===== src/rtl/thor2023_icache_miss_ctrl.sv =====
`default_nettype none
// ============================================================================
// Module   : thor2023_icache_miss_ctrl
// Purpose  : 4-way I-cache tag lookup, hit detect, victim select, line refill
// Revision : 1.0
// ============================================================================
module thor2023_icache_miss_ctrl #(
    parameter  int LINES  = 256,
    parameter  int WAYS   = 4,
    parameter  int TAGBIT = 14,
    parameter  int LOBIT  = 6,
    parameter  int ADRW   = 32,
    parameter  int BEATS  = 4,
    localparam int IDXW   = $clog2(LINES),
    localparam int BEATW  = $clog2(BEATS),
    localparam int TAGW   = ADRW - TAGBIT
) (
    input  logic                   clk,
    input  logic                   rst,
    input  logic                   req_vld,
    input  logic [ADRW-1:0]        req_adr,
    output logic                   req_rdy,
    output logic                   hit,
    output logic [1:0]             hit_way,
    input  logic                   inv,
    output logic [IDXW-1:0]        ndx_o,
    input  logic [WAYS*TAGW-1:0]   tag_i,
    output logic                   tag_wr,
    output logic [1:0]             tag_way,
    output logic [ADRW-1:0]        tag_adr,
    output logic                   mem_req,
    output logic [ADRW-1:0]        mem_adr,
    input  logic                   mem_ack,
    output logic                   line_wr,
    output logic [1:0]             line_way,
    output logic [BEATW-1:0]       line_beat
);

    localparam int HIBIT = LOBIT + IDXW - 1;
    localparam int BOFS  = LOBIT - BEATW;
    localparam logic [ADRW-1:0] LINE_MASK = ADRW'((1 << LOBIT) - 1);

    typedef enum logic [1:0] {
        IDLE  = 2'd0,
        FETCH = 2'd1,
        TAGWR = 2'd2
    } state_t;

    state_t          state;
    logic [WAYS-1:0] valid [LINES];
    logic [ADRW-1:0] line_adr;
    logic [1:0]      victim;
    logic [1:0]      rr;
    logic [BEATW-1:0] beat;
    logic [BEATW-1:0] beat_nxt;
    logic [WAYS-1:0] match;
    logic [TAGW-1:0] req_tag;

    assign req_tag  = req_adr[ADRW-1:TAGBIT];
    assign beat_nxt = beat + 1'b1;

    // Outside IDLE the tag RAM must keep pointing at the set being refilled.
    assign ndx_o = (state == IDLE) ? req_adr[HIBIT:LOBIT] : line_adr[HIBIT:LOBIT];

    always_comb begin
        match = '0;
        for (int w = 0; w < WAYS; w++) begin
            match[w] = valid[ndx_o][w] && (tag_i[w*TAGW +: TAGW] == req_tag);
        end
    end

    // Scan downwards so the lowest matching way is the one left standing.
    always_comb begin
        hit_way = '0;
        for (int w = WAYS - 1; w >= 0; w--) begin
            if (match[w]) begin
                hit_way = 2'(w);
            end
        end
    end

    assign hit       = (state == IDLE) && req_vld && (|match);
    assign line_wr   = (state == FETCH) && mem_req && mem_ack;
    assign line_way  = victim;
    assign line_beat = beat;
    assign tag_way   = victim;
    assign tag_adr   = line_adr;

    always_ff @(posedge clk or negedge rst) begin
        if (!rst) begin
            state    <= IDLE;
            req_rdy  <= 1'b1;
            mem_req  <= 1'b0;
            mem_adr  <= '0;
            tag_wr   <= 1'b0;
            line_adr <= '0;
            victim   <= '0;
            rr       <= '0;
            beat     <= '0;
            for (int i = 0; i < LINES; i++) begin
                valid[i] <= '0;
            end
        end else begin
            tag_wr <= 1'b0;
            case (state)
                IDLE: begin
                    if (req_vld && !hit) begin
                        line_adr <= req_adr & ~LINE_MASK;
                        victim   <= rr;
                        req_rdy  <= 1'b0;
                        state    <= FETCH;
                    end
                end
                FETCH: begin
                    // First FETCH cycle only launches the request for the current beat.
                    if (!mem_req) begin
                        mem_req <= 1'b1;
                        mem_adr <= line_adr + (ADRW'(beat) << BOFS);
                    end else if (mem_ack) begin
                        beat <= beat_nxt;
                        if (beat == BEATW'(BEATS - 1)) begin
                            mem_req <= 1'b0;
                            tag_wr  <= 1'b1;
                            state   <= TAGWR;
                        end else begin
                            mem_adr <= line_adr + (ADRW'(beat_nxt) << BOFS);
                        end
                    end
                end
                TAGWR: begin
                    rr      <= rr + 1'b1;
                    beat    <= '0;
                    req_rdy <= 1'b1;
                    state   <= IDLE;
                end
                default: begin
                    mem_req <= 1'b0;
                    req_rdy <= 1'b1;
                    state   <= IDLE;
                end
            endcase

            // An invalidate landing on the tag write wins, so the new line stays invalid.
            if (inv) begin
                for (int i = 0; i < LINES; i++) begin
                    valid[i] <= '0;
                end
            end else if (state == TAGWR) begin
                valid[line_adr[HIBIT:LOBIT]][victim] <= 1'b1;
            end
        end
    end

endmodule
`default_nettype wire


===== config.mk =====
export PLATFORM = ihp-sg13g2
export DESIGN_NAME = thor2023_icache_miss_ctrl
export DESIGN_NICKNAME = d
export VERILOG_FILES = /design/src/rtl/thor2023_icache_miss_ctrl.sv
export SDC_FILE = /design/constraint.sdc
export NUM_CORES = 2
export LEC_CHECK = 0
export BUFFER_PORTS_ARGS = -buffer_cell sg13g2_buf_2
export CAP_MARGIN = 20
export CORE_ASPECT_RATIO = 0.8
export CORE_MARGIN = 17
export CORE_UTILIZATION = 55
export DETAILED_ROUTE_END_ITERATION = 12
export GPL_TIMING_DRIVEN = 0
export PLACE_DENSITY = 0.75
export SLEW_MARGIN = 20
export SYNTH_ARGS = -nofsm -noshare
export SYNTH_HDL_FRONTEND = slang
export SYNTH_SLANG_ARGS = --single-unit

===== constraint.sdc =====
create_clock -name clk -period 6.1 [get_ports clk]
set_input_delay 0.915 -clock clk [delete_from_list [all_inputs] [get_ports clk]]
set_output_delay 0.915 -clock clk [all_outputs]
set_load 0.01 [all_outputs]

==> summary.md <==
| Metric | Value |
|---|---|
| N_taps | `0` |
| VDD IR-drop max | `9880 uV` |
| # setup viols final | `0` |
| Part of the cycle the worst path needs | `0.984` |
| Post-synth design cell area | `97200 sq um` |
| Critical Path Most Common Cell | `buf_8` |
| CP max stage delay | `0.55 ns` |
| CTS tree | `done` |
| Setup ws final | `0.0948 ns` |
| CP required | `5.18 ns` |
| Syn-to-layout area delta | `15.1%` |
| Critical Path, Cell by Cell | `buf_2, inv_1, mux2_1, buf_8, buf_1, inv_4, buf_8, buf_8, buf_1, buf_8, buf_2, buf_4, buf_1, nor2_1, a21o_1, a221oi_1, a221oi_1, a21o_1, a22oi_1, nand2_1, nor2_1, nor2_1, buf_2` |
| Top delay family on crit path | `buffers and inverters` |
| Antenna-violating nets left | `0` |
| Syn Area/Cell | `17.8 sq um` |
| Clk buf depth | `4` |
| Share of cells above drive strength 1 | `0.0790` |
| Total Wirelength | `344 mm` |
| Max Fclk | `167 MHz` |
| Placed Area | `103000 sq um` |
| Worst hold margin | `0.279 ns` |
| GRT Util Overall | `0.209` |
| Status | `finished with violations` |
| First-pass GRT wire length | `463 mm` |
| 1st-pass router iterations | `7` |
| Crit path max fanout | `8` |
| Predominant post-synthesis flop cell | `dfrbpq_1` |
| Initial DRC Count | `6174` |
| Die width | `504 um` |
| Slew Limit Fails | `0` |
| WS Path Type | `input port to output pin` |
| Vias | `50882` |
| Worst setup EP type | `output pin` |
| Final Cell Area | `112000 sq um` |
| Synth unique cells | `39` |
| Seq/Total Area, Yosys | `0.549` |
| Max-cap viol count | `0` |
| Yosys Warn Count | `1` |
| Diode count | `0` |
| Routed WL per cell | `53.9 um` |
| Clk Latency, worst-skew pair | `0.42 ns` |
| Power Dens Cells | `228 nW/um^2` |
| Flops & latches, synth | `1089` |
| Worst Clk Skew | `0.0175 ns` |
| Worst-Margin Slew | `0.921 ns` |
| Metal3 wire len | `155 mm` |
| Setup TNS | `0 ns` |
| Largest net degree at the start of global routing | `17` |
| Port Buf Inserts | `154` |
| Max-fanout violation count | `1` |
| Routed vias/inst | `7.96` |
| Vias in the first global route | `47542` |
| Routability Congestion | `0.597` |
| Violated checks | `fanout limit` |
| Core footprint | `174000 sq um` |
| Worst slack at placement | `-0.417 ns` |
| Metal4 routed WL | `47.0 mm` |
| Fin. Hold Viols | `0` |
| Starting Density | `0.559` |
| Buf+Inv Stages, Crit Path | `13` |
| H-tree Lvls | `5` |
| Crit path time final | `6.01 ns` |
| Detail Placement HPWL | `266 mm` |
| Relative slew slack | `0.633` |
| Leak | `4620 nW` |
| Clock-pin slew on the worst setup and hold paths | `0.02 ns` |
| Mapped Cells | `5451` |
| Clock root cell | `buf_16` |
| Critical path launch point type | `input port` |
| Num CTS Buffers | `186` |
| Die height | `410 um` |
| Initial antenna violation count | `0` |
| NumNets Final | `6493` |
| Total congestion overflow | `0` |
| Metal2 Wirelength | `125 mm` |
| Kind of path behind the tightest hold check | `register to register` |
| Final Power | `25.5 mW` |
| Die footprint | `207000 sq um` |
| RSZ-0062 raised after global routing | `no` |
| Clock sink count | `1089` |
| Fillers | `8151` |
| Final routed DRC violation total | `0` |
| Critical Path AT | `5.09 ns` |
| Row count | `98` |
| Slowest-stage cell, CP | `buf_1` |
| IO Count | `194` |
-- routing by layer --
metal   global-route usage  vias to the layer above  part of all wire
Metal1                   -                    21461                 -
Metal2               0.411                    24130              0.36
Metal3               0.349                     4522              0.45
Metal4              0.0543                      769              0.14
Metal5              0.0302                        -             0.050
-- cell usage after synthesis (all sizes together) (31+ instances only) --
cell type | instances | area share
a22oi | 46 | 0.0051
nand2b | 31 | 0.0029
a221oi | 45 | 0.0067
nor3 | 32 | 0.0031
nand3 | 119 | 0.011
nor2 | 1410 | 0.11
dfrbpq | 1089 | 0.55
mux4 | 109 | 0.043
nand4 | 61 | 0.0068
inv | 87 | 0.0051
mux2 | 307 | 0.057
buf | 533 | 0.053
xnor2 | 52 | 0.0078
nand2 | 217 | 0.016
o21ai | 69 | 0.0064
a21oi | 1076 | 0.10
-- metrics by stage --
step / std cells / util
after floorplan: 5460 / -
after global placement: 5614 / 0.567
after detailed placement: 6194 / 0.591
after CTS: 6391 / 0.643
after global routing: 6393 / 0.643
final: 6393 / 0.643
-- path summary, 6_finish.rpt --
| check | from | cells after the start | end | slack (ns) |
|---|---|---|---|---|
| max in group asynchronous | rst | 7 | valid[234] | 3.47 |
| min reg2reg | valid[399] | 2 | valid[399] | 0.28 |
| max reg2reg | tag_adr[7] | 22 | tag_adr[28] | 0.65 |
| max | req_adr[8] | 23 | hit | 0.09 |
| min | valid[399] | 2 | valid[399] | 0.28 |
| min in group asynchronous | rst | 4 | valid[762] | 1.42 |
-- power breakdown --
part | internal (mW) | switching, mW | total (mW)
clock | 4.68 | 2.35 | 7.03
combinational | 2.94 | 5.45 | 8.39
sequential | 9.97 | 0.0885 | 10.1
-- tightest hold or removal path, cell delays in order, from the launching register on --
cell      delay (ns)
dfrbpq_1        0.17
a21oi_1         0.04
nor2_1          0.03
-- registers in the layout, indices dropped and copies added, names as in the netlist --
register and cells:
tag_wr 1, tag_adr 26, mem_adr 28, mem_req 1
req_rdy 1, state 2, rr 2, line_beat 2
line_way 2, valid 1024
-- kinds of logic after synthesis --
kind of cell / count (synthesis) / share of synthesized area
muxes: 416 / 0.100
and+or+nand+nor: 1995 / 0.160
buffers and inverters: 620 / 0.0581
AOI/OAI and AO/OA: 1253 / 0.121
DFF: 1089 / 0.549
xor gates and xnor gates: 77 / 0.0115
other: 1 / 0.0000747
-- what timing repair did --
| item | CTS | global route |
|---|---|---|
| setup endpoints to repair | 3 | 3 |
| setup buffers | 0 | 2 |
| hold endpoints to repair | 0 | 0 |
| pin swaps | 0 | 1 |
| resized for setup | 15 | 4 |
| hold buffers | 0 | 0 |
-- area by class of cell --
cell class / count / area, sq um / share of cell area
tie cells: 10 / 72.6 / 0.000649
inverters: 87 / 492 / 0.00440
clock inverters: 1 / 5.44 / 0.0000487
flip-flops and latches: 1089 / 53300 / 0.477
repair buffers: 736 / 5660 / 0.0507
multi-input cells: 3741 / 38200 / 0.341
clock buffers: 196 / 8890 / 0.0795
plain buffers: 533 / 5150 / 0.0461
-- cell usage in the layout, fill, tap and decap left out, types with 52 or more instances in the layout --
cell      instances
a21oi_1        1075
buf_16          207
xnor2_1          52
o21ai_1          69
nor2_1         1407
inv_1            84
dfrbpq_1       1089
nand4_1          61
buf_1           972
mux4_1          109
mux2_1          306
nand3_1         119
nand2_1         217
buf_2           214
Power figures use the tool's default switching activity.
